File: config.mk
export PLATFORM = asap7
export DESIGN_NAME = ex_operand_source_ctrl
export DESIGN_NICKNAME = d
export VERILOG_FILES = /design/src/rtl/ex_ctrl_pkg.sv /design/src/rtl/ex_operand_source_ctrl_fwd_match.sv /design/src/rtl/ex_operand_source_ctrl.sv
export SDC_FILE = /design/constraint.sdc
export NUM_CORES = 1
export LEC_CHECK = 0
export ABC_AREA = 1
export BUFFER_PORTS_ARGS = -buffer_cell BUFx2_ASAP7_75t_R
export CAP_MARGIN = 20
export CELL_PAD_IN_SITES_DETAIL_PLACEMENT = 0
export CELL_PAD_IN_SITES_GLOBAL_PLACEMENT = 1
export CORE_AREA = 1 1 7.4 7.6
export CORNER = BC
export DETAILED_ROUTE_END_ITERATION = 12
export DIE_AREA = 0 0 8.4 8.6
export GPL_TIMING_DRIVEN = 0
export PLACE_DENSITY = 0.82
export SYNTH_ARGS = -nofsm -noshare
export SYNTH_HDL_FRONTEND = slang
export SYNTH_SLANG_ARGS = --single-unit
File: constraint.sdc
# times in ps, capacitances in fF
create_clock -name clk -period 230 [get_ports clk]
set_clock_uncertainty 5 [all_clocks]
set_input_delay 23 -clock clk [delete_from_list [all_inputs] [get_ports clk]]
set_output_delay 23 -clock clk [all_outputs]
set_load 5 [all_outputs]
File: src/rtl/ex_ctrl_pkg.sv
// Shared types and constants for the execute-stage operand source controller.
// Holds select encodings, the per-stage shadow record and small hazard helpers.
package ex_ctrl_pkg;

  localparam int EX_REG_ADDR_W = 5;
  localparam int EX_SEL_W      = 2;

  typedef enum logic [1:0] {
    SEL_REG  = 2'b00,
    SEL_PC   = 2'b01,
    SEL_ZERO = 2'b10
  } alu_in1_sel_e;

  typedef enum logic [1:0] {
    FWD_RF    = 2'b00,
    FWD_EXMEM = 2'b01,
    FWD_MEMWB = 2'b10
  } fwd_sel_e;

  typedef struct packed {
    logic                     valid;
    logic [EX_REG_ADDR_W-1:0] rd;
    logic                     reg_write;
    logic                     mem_read;
  } stage_shadow_t;

  localparam logic [EX_REG_ADDR_W-1:0] REG_X0 = '0;

  function automatic stage_shadow_t shadow_bubble();
    stage_shadow_t s;
    s.valid     = 1'b0;
    s.rd        = REG_X0;
    s.reg_write = 1'b0;
    s.mem_read  = 1'b0;
    return s;
  endfunction

  // A stage can supply a source only if it really writes a non-x0 register.
  function automatic logic shadow_supplies(input logic                     valid,
                                           input logic                     reg_write,
                                           input logic [EX_REG_ADDR_W-1:0] rd,
                                           input logic                     used,
                                           input logic [EX_REG_ADDR_W-1:0] src);
    return valid && reg_write && (rd != REG_X0) && used && (rd == src);
  endfunction

  function automatic alu_in1_sel_e pick_in1(input logic use_pc, input logic use_zero);
    alu_in1_sel_e sel;
    sel = SEL_REG;
    if (use_pc) begin
      sel = SEL_PC;
    end else if (use_zero) begin
      sel = SEL_ZERO;
    end
    return sel;
  endfunction

endpackage

File: src/rtl/ex_operand_source_ctrl_fwd_match.sv
// Forwarding source decision for one ALU operand against the EX and MEM shadows.
// The younger (EX) producer takes precedence over the older (MEM) one.
module fwd_match
  import ex_ctrl_pkg::*;
#(
  parameter int REG_ADDR_W = EX_REG_ADDR_W,
  parameter int SEL_W      = EX_SEL_W
) (
  input  logic [REG_ADDR_W-1:0] i_src,
  input  logic                  i_used,
  input  logic                  i_ex_valid,
  input  logic [REG_ADDR_W-1:0] i_ex_rd,
  input  logic                  i_ex_reg_write,
  input  logic                  i_mem_valid,
  input  logic [REG_ADDR_W-1:0] i_mem_rd,
  input  logic                  i_mem_reg_write,
  output logic [SEL_W-1:0]      o_sel
);

  fwd_sel_e w_sel;
  logic     w_ex_hit;
  logic     w_mem_hit;

  always_comb begin
    w_ex_hit  = shadow_supplies(i_ex_valid, i_ex_reg_write, i_ex_rd, i_used, i_src);
    w_mem_hit = shadow_supplies(i_mem_valid, i_mem_reg_write, i_mem_rd, i_used, i_src);
    w_sel     = FWD_RF;
    if (w_ex_hit) begin
      w_sel = FWD_EXMEM;
    end else if (w_mem_hit) begin
      w_sel = FWD_MEMWB;
    end
  end

  assign o_sel = SEL_W'(w_sel);

endmodule

File: src/rtl/ex_operand_source_ctrl.sv
// ALU operand source / forwarding select generator with load-use stall detection.
// Optional macro STALL_PERF_COUNTER_EN adds a 32-bit stall_count output.
module ex_operand_source_ctrl
  import ex_ctrl_pkg::*;
#(
  parameter int REG_ADDR_W = EX_REG_ADDR_W,
  parameter int SEL_W      = EX_SEL_W
) (
  input  logic                  clk,
  input  logic                  reset,
  input  logic                  id_valid,
  input  logic [REG_ADDR_W-1:0] id_rs1,
  input  logic [REG_ADDR_W-1:0] id_rs2,
  input  logic                  id_rs1_used,
  input  logic                  id_rs2_used,
  input  logic                  id_use_pc,
  input  logic                  id_use_zero,
  input  logic [REG_ADDR_W-1:0] id_rd,
  input  logic                  id_reg_write,
  input  logic                  id_mem_read,
  input  logic                  flush,
  output logic                  stall,
  output logic [SEL_W-1:0]      input1_select,
  output logic [SEL_W-1:0]      fwd_a_select,
  output logic [SEL_W-1:0]      fwd_b_select,
`ifdef STALL_PERF_COUNTER_EN
  output logic [31:0]           stall_count,
`endif
  output logic                  ex_valid
);

  stage_shadow_t          r_ex;
  stage_shadow_t          r_mem;
  stage_shadow_t          r_wb;
  stage_shadow_t          w_ex_next;
  logic [SEL_W-1:0]       r_input1_select;
  logic [SEL_W-1:0]       r_fwd_a_select;
  logic [SEL_W-1:0]       r_fwd_b_select;
  logic [SEL_W-1:0]       w_fwd_a;
  logic [SEL_W-1:0]       w_fwd_b;
  logic [SEL_W-1:0]       w_in1;
  logic                   w_load_dep;
  logic                   w_stall;
  logic                   w_advance;

  // Load in EX whose result the ID instruction needs: hold ID for one cycle.
  always_comb begin
    w_load_dep = ((id_rs1_used && (id_rs1 == r_ex.rd)) ||
                  (id_rs2_used && (id_rs2 == r_ex.rd)));
    w_stall    = !flush && id_valid && r_ex.valid && r_ex.mem_read &&
                 (r_ex.rd != REG_X0) && w_load_dep;
    w_advance  = id_valid && !w_stall && !flush;
  end

  always_comb begin
    w_ex_next = shadow_bubble();
    if (w_advance) begin
      w_ex_next.valid     = 1'b1;
      w_ex_next.rd        = id_rd;
      w_ex_next.reg_write = id_reg_write;
      w_ex_next.mem_read  = id_mem_read;
    end
  end

  assign w_in1 = SEL_W'(pick_in1(id_use_pc, id_use_zero));

  fwd_match #(.REG_ADDR_W(REG_ADDR_W), .SEL_W(SEL_W)) u_fwd_a (
    .i_src          (id_rs1),
    .i_used         (id_rs1_used),
    .i_ex_valid     (r_ex.valid),
    .i_ex_rd        (r_ex.rd),
    .i_ex_reg_write (r_ex.reg_write),
    .i_mem_valid    (r_mem.valid),
    .i_mem_rd       (r_mem.rd),
    .i_mem_reg_write(r_mem.reg_write),
    .o_sel          (w_fwd_a)
  );

  fwd_match #(.REG_ADDR_W(REG_ADDR_W), .SEL_W(SEL_W)) u_fwd_b (
    .i_src          (id_rs2),
    .i_used         (id_rs2_used),
    .i_ex_valid     (r_ex.valid),
    .i_ex_rd        (r_ex.rd),
    .i_ex_reg_write (r_ex.reg_write),
    .i_mem_valid    (r_mem.valid),
    .i_mem_rd       (r_mem.rd),
    .i_mem_reg_write(r_mem.reg_write),
    .o_sel          (w_fwd_b)
  );

  // Selects are captured with the instruction so they hold for its whole EX cycle.
  always_ff @(posedge clk) begin
    if (reset) begin
      r_ex            <= shadow_bubble();
      r_mem           <= shadow_bubble();
      r_wb            <= shadow_bubble();
      r_input1_select <= '0;
      r_fwd_a_select  <= '0;
      r_fwd_b_select  <= '0;
    end else begin
      r_wb  <= r_mem;
      r_mem <= r_ex;
      r_ex  <= w_ex_next;
      if (w_advance) begin
        r_input1_select <= w_in1;
        r_fwd_a_select  <= w_fwd_a;
        r_fwd_b_select  <= w_fwd_b;
      end else begin
        r_input1_select <= '0;
        r_fwd_a_select  <= '0;
        r_fwd_b_select  <= '0;
      end
    end
  end

`ifdef STALL_PERF_COUNTER_EN
  logic [31:0] r_stall_count;

  // w_stall is already masked by flush, so redirect cycles never count.
  always_ff @(posedge clk) begin
    if (reset) begin
      r_stall_count <= '0;
    end else if (w_stall) begin
      r_stall_count <= r_stall_count + 32'd1;
    end
  end

  assign stall_count = r_stall_count;
`endif

  assign stall         = w_stall;
  assign input1_select = r_input1_select;
  assign fwd_a_select  = r_fwd_a_select;
  assign fwd_b_select  = r_fwd_b_select;
  assign ex_valid      = r_ex.valid;

endmodule

* Word-level counts from Yosys, hierarchy flattened *
Cells that the tools add are included.

cells by class
  equal/unequal tests = 6
  multiplexer cells = 7
  bitwise gates (word level) = 1
  reductions and logical operators = 30

operators with widths
  cell                 number
  $eq A5 B5 Y1         6
  $logic_and A1 B1 Y1  21
  $reduce_bool A5 Y1   2
  $reduce_or A3 Y1     3
  $mux W8              1
  $mux W2              3
  $mux W1              3
  $logic_not A1 Y1     2
  $reduce_or A2 Y1     1
  $logic_or A1 B1 Y1   1
  $not A1 Y1           1

word-level totals
  flip-flop bits (word level) = 21
  input bits = 25
  output and inout port bits = 8

* Longest topological paths before layout *
Gate-level depths: netlist of the first run.

  word-level depth = 11
  mapped depth = 7

* Modules after synthesis *
A second synthesis of the first run with hierarchy kept.

second synthesis, totals
  cell total of the unflattened synthesis = 180
  area total of the unflattened synthesis = 22.818 um^2

modules (own cells, without submodules)
  module                  times used  cells an instance  area an instance (um^2)  sequential area each (um^2)
  ex_operand_source_ctrl  1           108                14.390                   6.124
  fwd_match               2           36                 4.214                    0.000

* Worst setup path after synthesis of the first run *
Ideal clock, no wire load.

  path kind = register -> register
  start = register r_ex[6] (netlist bit)
  end = register r_fwd_a_select[0], in the netlist fwd_a_select[0]
  library setup time = 15.3 ps
  arrival = 156.4 ps
  setup slack = 53.4 ps
  cell stages (with the launch flop) = 8
  path buffers = 1
  cells stage by stage = DFFHQNx1 > XOR2x2 > NAND2x1 > NOR3x1 > OAI21x1 > NAND2x2 > BUFx12f > NOR2x2

on the way
  longest elaborated chain between the ends = 9
  elaborated cells between the ends (all ways) = 18
  those cells by class = eq/ne: 3; mux: 1; bitwise: 1; reduce/logical: 13

RTL lines
  element                                        RTL line                                                                       text
  start, declared                                ex_operand_source_ctrl.sv:32                                                   stage_shadow_t r_ex;
  start signal, assigned                         ex_operand_source_ctrl.sv:94                                                   r_ex <= shadow_bubble();
  start signal, assigned                         ex_operand_source_ctrl.sv:103                                                  r_ex <= w_ex_next;
  $eq A5 B5 Y1, on equally long branches         ex_ctrl_pkg.sv:44, ex_operand_source_ctrl.sv:48, ex_operand_source_ctrl.sv:49
  $logic_and A1 B1 Y1, on equally long branches  ex_operand_source_ctrl.sv:48, ex_operand_source_ctrl.sv:49
  $logic_or A1 B1 Y1                             ex_operand_source_ctrl.sv:48                                                   w_load_dep = ((id_rs1_used && (id_rs1 == r_ex.rd)) ||
  $logic_and A1 B1 Y1                            ex_operand_source_ctrl.sv:51                                                   (r_ex.rd != REG_X0) && w_load_dep;
  $logic_not A1 Y1                               ex_operand_source_ctrl.sv:52                                                   w_advance = id_valid && !w_stall && !flush;
  $logic_and A1 B1 Y1 (2 in series)              ex_operand_source_ctrl.sv:52
  $not A1 Y1 (no source line)                    --
  $reduce_or A2 Y1 (no source line)              --
  end signal, assigned                           ex_operand_source_ctrl.sv:106                                                  r_fwd_a_select <= w_fwd_a;
  end, declared                                  ex_operand_source_ctrl.sv:37                                                   logic [SEL_W-1:0] r_fwd_a_select;

Several ways; a longest one is shown, not always the timed one.
A chain may end at the register's enable or synchronous reset.

* Final worst setup path of the first run *
  start = register r_ex[2] (netlist bit)
  end = output stall

on the way
  longest elaborated chain between the ends = 4
  elaborated cells between the ends (all ways) = 8
  those cells by class = eq/ne: 2; reduce/logical: 6

RTL lines
  element                                        RTL line                                                    text
  $eq A5 B5 Y1, on equally long branches         ex_operand_source_ctrl.sv:48, ex_operand_source_ctrl.sv:49
  $logic_and A1 B1 Y1, on equally long branches  ex_operand_source_ctrl.sv:48, ex_operand_source_ctrl.sv:49
  $logic_or A1 B1 Y1                             ex_operand_source_ctrl.sv:48
  $logic_and A1 B1 Y1 (*)                        ex_operand_source_ctrl.sv:51
  end, declared                                  ex_operand_source_ctrl.sv:22                                output logic stall,

Mark *: on every way between the ends. The rest lies on a longest branch, timed or not.

==> results.cfg, run 1 <==
[run]
maxCapViolations = 0

[yosys]
ys_types = 17
avgSynthCellArea_um2 = 0.137
synth-seq-cells = 21
synth_nets = 144
syn_inst = 119
syn_area_um2 = 16.3
synth.yosys.seq_area_share_pct = 37.6
yosysWarnings = 1

[grt]
grt_max_degree = 12
gr-total-overflow = 0
grt_usage_pct = 4.57
first_global_vias = 1048
grt_pass1_wl_um = 420

[routing]
wl_m3_um = 109
viasPerCell = 4.49
drtIter0Drc = 11
m2_length_um = 83
drtAntennaViolNets = 0
detail_route.wl_per_cell_um = 1.08
wl_m4_um = 21
drc = 0
vias = 951
first_pass_iters = 2
routed_wl_um = 230

[critical_path]
slowest_stage = DFFHQNx1
endpoint_kind = output port
cp.arrival_ps = 188
crit_path_cell_trace = XOR2x2 -> NAND2x1 -> NOR3x1 -> OAI21x1 -> INVx1 -> BUFx2
path_class = register to output port
critPathMaxStageDelay_ps = 51
critPathMaxFanout = 4
start_kind = register
cp.required_ps = 202

[final_layout]
antenna_cells = 0
area_delta_synth_final_pct = 28.8
layout.nets = 190
layout_common_cells = 46 x BUFx2, 21 x INVx1, 21 x DFFHQNx1, 16 x XOR2x2
layout_commonest_cell = BUFx2
n_fill_cell = 219
layout-drive-gt1-share_pct = 50.6

[timing]
worstMarginPinSlew_ps = 36.0
holdWs_ps = 6.21
timing.final.crit_share_pct = 93.8
max_freq_ghz = 4.64
max-slew-margin-rel_pct = 88.7
period_minus_slack_ps = 216
setup_violations = 0
rsz0062_at_grt = false
tns_ps = 0
final_hold_viol_count = 0
drv_slew = 0

[die]
fp.dieH_um = 8.60
initial_core_util_pct = 39.4
core_area_um2 = 41.3
ioPinCount = 33
die-area_um2 = 72.2
fp.dieW_um = 8.40
rows = 24

[clock_tree]
insertion_delay_ps = 34
cts.htree.levels = 1
path_clk_slew_ps = 24
cts_setup_buffers = 0
cts_sinks = 21
root_buffer = BUFx2
clk_path_buf_depth = 2
cts_made_buffers = 3
tritoncts = done

[place]
hpwl_um = 208
numPortBuffers = 31
place_congestion = 0.484

[min_path]
worst_hold_path_type = primary input to register

[status]
status = complete, no violations

[pwr]
static-leakage-power_nw = 12.7
power_density_nw_per_um2 = 12300
peakVddDrop_mv = 2.26
-- power by group --
part,switching (mW),leakage [nW],internal [mW]
logic,0.0218,9.06,0.0297
registers,0.00266,3.45,0.140
clock network,0.0407,0.174,0.0233
-- final cells by class --
cell class	count	area [um2]	share of cell area (%)
Tap cell	48	1.40	6.68
Sequential cell	21	6.12	29.2
Multi-Input combinational cell	74	8.82	42.1
Buffer	2	0.335	1.60
Timing Repair Buffer	41	2.99	14.3
Inverter	22	0.991	4.73
Clock buffer	4	0.292	1.39
-- registers in the layout (all words and copies together) (netlist names) --
signal and flops:
fwd_b_select 2, fwd_a_select 2, r_mem 7, ex_valid 1
r_ex 7, input1_select 2
-- worst paths after layout --
check / startpoint / endpoint / slack (ps) / depth (start not counted)
worst min-delay path: id_rd[3] / r_ex[5]$_SDFF_PP0_ / 6 / 4
worst max-delay path: r_ex[2]$_SDFF_PP0_ / stall / 14 / 6
worst min register to register: r_ex[1]$_SDFF_PP0_ / r_mem[1]$_SDFF_PP0_ / 33 / 1
worst max register to register: r_ex[2]$_SDFF_PP0_ / input1_select[1]$_SDFF_PP0_ / 42 / 7
-- cell families after synthesis --
family / Yosys count / share of synthesized area (%)
AO/OA/AOI/OAI: 3 / 2.15
flip-flops: 21 / 37.6
AND/OR/NAND/NOR: 51 / 32.3
XOR/XNOR: 20 / 19.7
buffers and inverters: 24 / 8.15
-- per-stage QoR --
| step | instance area [um2] | std cells | util (%) | total power, mW | worst slack [ps] |
|---|---|---|---|---|---|
| floorplan | 16.3 | 119 | - | 0.182 | 53.4 |
| global route | 21.0 | 212 | 50.7 | 0.264 | 5.33 |
| global placement | 19.9 | 198 | 48.3 | 0.196 | 38.7 |
| detailed placement | 19.9 | 198 | 48.3 | 0.196 | 39.1 |
| finish | 21.0 | 212 | 50.7 | 0.258 | 14.3 |
| CTS | 21.0 | 212 | 50.7 | 0.259 | 12.7 |
-- timing repair --
item                      CTS  global route
hold buffers               10             0
gates resized for setup     0             0
hold endpoints to repair   16             0
-- cells in the mapped netlist --
library cell	n	area share, %
NAND2x1	13	7.0
NOR2x2	9	8.1
AOI21x1	2	1.4
BUFx12f	1	1.6
OR2x2	1	0.54
INVx3	1	0.45
BUFx2	1	0.45
XNOR2x2	4	3.9
DFFHQNx1	21	38
NOR2x1	13	7.0
AND2x2	4	2.2
NAND2x2	1	0.90
NOR3x1	3	3.0
INVx1	21	5.6
OAI21x1	1	0.72
AND3x1	7	3.8
XOR2x2	16	16
-- worst max-delay path, delay by kind of cell, from the launching register on --
family	cells	cell delay, ps
AO/OA/AOI/OAI	1	19
AND/OR/NAND/NOR	2	27
buffers and inverters	2	28
flip-flops	1	51
XOR/XNOR	1	27
-- metal layers --
metal	global-route usage, %	part of all wire, %	vias to the layer above
M1	-	-	435
M3	8.95	47	35
M5	2.10	7.0	0
M2	8.73	36	463
M6	0	0	0
M4	2.60	9.1	18
M7	0	0	-
(Power assumes the default switching activity.)
==> inputs of run 2 (changes only) <==
--- a/config.mk
+++ b/config.mk
@@ -5,17 +5,17 @@
 export SDC_FILE = /design/constraint.sdc
 export NUM_CORES = 1
 export LEC_CHECK = 0
-export ABC_AREA = 1
+export ABC_AREA = 0
 export BUFFER_PORTS_ARGS = -buffer_cell BUFx2_ASAP7_75t_R
 export CAP_MARGIN = 20
 export CELL_PAD_IN_SITES_DETAIL_PLACEMENT = 0
 export CELL_PAD_IN_SITES_GLOBAL_PLACEMENT = 1
-export CORE_AREA = 1 1 7.4 7.6
+export CORE_AREA = 1 1 7.1 7.3
 export CORNER = BC
 export DETAILED_ROUTE_END_ITERATION = 12
-export DIE_AREA = 0 0 8.4 8.6
+export DIE_AREA = 0 0 8.1 8.3
 export GPL_TIMING_DRIVEN = 0
-export PLACE_DENSITY = 0.82
+export PLACE_DENSITY = 0.81
 export SYNTH_ARGS = -nofsm -noshare
 export SYNTH_HDL_FRONTEND = slang
 export SYNTH_SLANG_ARGS = --single-unit
==> run 2 against run 1 <==
Effect of this change: register-to-register slack worse by 20 ps; setup slack got worse by 10 ps; power increased by 6.2%; clock power is 39% higher; maximum frequency shrank 4.5%; non-clock buffer count grew 6; largest cell class unchanged.
==> results.cfg, run 2 <==
[status]
status = complete, no violations

[grt]
first_global_vias = 996
grt_pass1_wl_um = 409
grt_usage_pct = 4.83
gr-total-overflow = 0
grt_max_degree = 13

[critical_path]
crit_path_cell_trace = XOR2x1 -> AND5x1 -> OA211x2 -> OAI21x1 -> INVx3 -> BUFx6f
critPathMaxFanout = 4
path_class = register to output port
slowest_stage = DFFHQNx2
reg2reg_depth = 7
endpoint_kind = output port
cp.required_ps = 202
cp.arrival_ps = 198
start_kind = register
critPathMaxStageDelay_ps = 53

[min_path]
hold_depth = 3
worst_hold_path_type = primary input to register

[pwr]
p_int_mw = 0.213
peakVddDrop_mv = 3.78
p_comb_share_pct = 15.2
power_switching_mw = 0.0608
static-leakage-power_nw = 12.6
seqPwrFrac_pct = 52.3
power_density_nw_per_um2 = 13800
p_sw_share_pct = 22.2
clockPowerShare_pct = 32.5

[clock_tree]
root_buffer = BUFx2
insertion_delay_ps = 34
cts.htree.levels = 1
clk_path_buf_depth = 2
cts_sinks = 21
path_clk_slew_ps = 26
tritoncts = done
cts_made_buffers = 3

[yosys]
netlist_top_cells_area = DFFHQNx1 43%, XNOR2x2 8.9%, AND3x2 5.7%
synth_nets = 124
synth_compound_gate_area_share_pct = 11.5
synth_common_cells = 21 x DFFHQNx1, 11 x INVx1, 8 x AND3x2, 8 x NOR2x1, 8 x XNOR2x2
avgSynthCellArea_um2 = 0.145
ys_types = 24
yosysMostFrequentCell = DFFHQNx1
synth.yosys.seq_area_share_pct = 42.6
synth_area_leader_cell = DFFHQNx1
synth_top_cell_area_share_pct = 42.6
yosysWarnings = 1
synthSimpleGateAreaFrac_pct = 25.8
synthFlopType = DFFHQNx1
syn_area_um2 = 14.4
synth_xor_area_share_pct = 14.8
synth-async-reset-ratio_pct = 0
synth_comb_area_leader = simple AND/OR/NAND/NOR gates
synth-seq-cells = 21
syn_inst = 99
synthAdderAreaFrac_pct = 0

[final_layout]
layout_common_cells = 46 x BUFx2, 16 x DFFHQNx1, 10 x INVx1, 9 x AND3x2
layout_commonest_cell = BUFx2
top_regs = r_ex: 7 flops, r_mem: 7 flops
layout-drive-gt1-share_pct = 59.1
finalNonFillerCells = 195
layout.nets = 175
area_delta_synth_final_pct = 37.5
antenna_cells = 0

[timing]
rsz0062_at_grt = true
drv_slew = 0
tns_ps = 0
max_freq_ghz = 4.43
holdWs_ps = 2.24
worstMarginPinSlew_ps = 35.8
period_minus_slack_ps = 226
timing.final.crit_share_pct = 98.2
max-slew-margin-rel_pct = 88.8
setup_violations = 0
final_hold_viol_count = 0

[routing]
viasPerCell = 5.02
routed_wl_um = 243
drc = 0
drtAntennaViolNets = 0
vias = 978
first_pass_iters = 2
detail_route.wl_per_cell_um = 1.25
drtIter0Drc = 11

[place]
numPortBuffers = 31
hpwl_um = 195
place_congestion = 0.506
dp.cells = 176

[die]
initial_core_util_pct = 38.3
fp.dieW_um = 8.10
die-area_um2 = 67.2
core_area_um2 = 37.6
ioPinCount = 33
rows = 23
fp.dieH_um = 8.30

[run]
maxCapViolations = 0
==> run 2: cell count changes after synthesis, moves of 5 or more <==
cell	before	now
NOR2x1	13	8
NAND2x1	13	3
INVx1	21	11
AND3x2	0	8
NOR2x2	9	0
XOR2x2	16	2
AND3x1	7	1
==> run 2: metal layers <==
metal / routed length (um) / vias up / share of wire, % / GRT usage, %
M1: - / 431 / - / -
M2: 95 / 484 / 39 / 9.49
M3: 111 / 49 / 46 / 9.91
M4: 26 / 14 / 11 / 2.56
M5: 10 / 0 / 4.1 / 1.64
M6: 0 / 0 / 0 / 0
M7: 0 / - / 0 / 0
==> run 2: power groups by stage <==
stage	registers (mW)	logic [mW]	clock network, mW
floorplan	0.148	0.0226	0
global placement	0.149	0.0363	0
detailed placement	0.149	0.0366	0
CTS	0.143	0.0417	0.0901
global route	0.143	0.0433	0.0936
finish	0.143	0.0416	0.0890
==> run 2: path summary, 6_finish.rpt <==
path,from,to,slack [ps]
setup / recovery,r_ex[4]$_SDFF_PP0_,stall,4
setup reg to reg,r_ex[4]$_SDFF_PP0_,r_ex[0]$_SDFF_PP0_,21
hold / removal,id_mem_read,r_ex[0]$_SDFF_PP0_,2
hold reg to reg,r_ex[1]$_SDFF_PP0_,r_mem[1]$_SDFF_PP0_,33
==> run 2: metrics by stage <==
stage / total power, mW / area (um2) / util (%) / setup WS, ps
finish: 0.274 / 19.8 / 52.6 / 4.16
global route: 0.280 / 19.8 / 52.6 / -1.47
CTS: 0.275 / 19.8 / 52.8 / -5.75
detailed placement: 0.185 / 18.0 / 47.9 / 20.3
global placement: 0.185 / 18.0 / 47.9 / 19.7
floorplan: 0.171 / 14.4 / - / 36.2
==> run 2: worst max-delay path: cells and delay by family (launching register included) <==
kind / cells / cell delay, ps
flip-flops: 1 / 53
AO/OA/AOI/OAI: 2 / 49
XOR/XNOR: 1 / 21
buffers and inverters: 2 / 21
AND/OR/NAND/NOR: 1 / 17
==> run 2: final cells by class <==
| type | instances | area, um2 |
|---|---|---|
| fill | 198 | 17.8 |
| sequential | 21 | 6.20 |
| buffer | 2 | 0.146 |
| inverter | 11 | 0.510 |
| timing repair buffer | 47 | 3.63 |
| tap | 46 | 1.34 |
| clock buffer | 4 | 0.452 |
| multi-input combinational | 64 | 7.49 |
==> run 2: what timing repair did <==
action                                 CTS  global route
endpoints found under the hold margin   16             0
pin swaps                                6             5
resized for setup                       10             1
hold buffers                            11             0
setup endpoints to repair                1             1
setup buffers                            4             1
==> run 2: cells by family (layout without fill, tap and decap cells) <==
family / Yosys count / after routing
buf+inv: 14 / 64
xor+xnor: 13 / 13
flops: 21 / 21
simple gates: 37 / 37
compound gates: 14 / 14
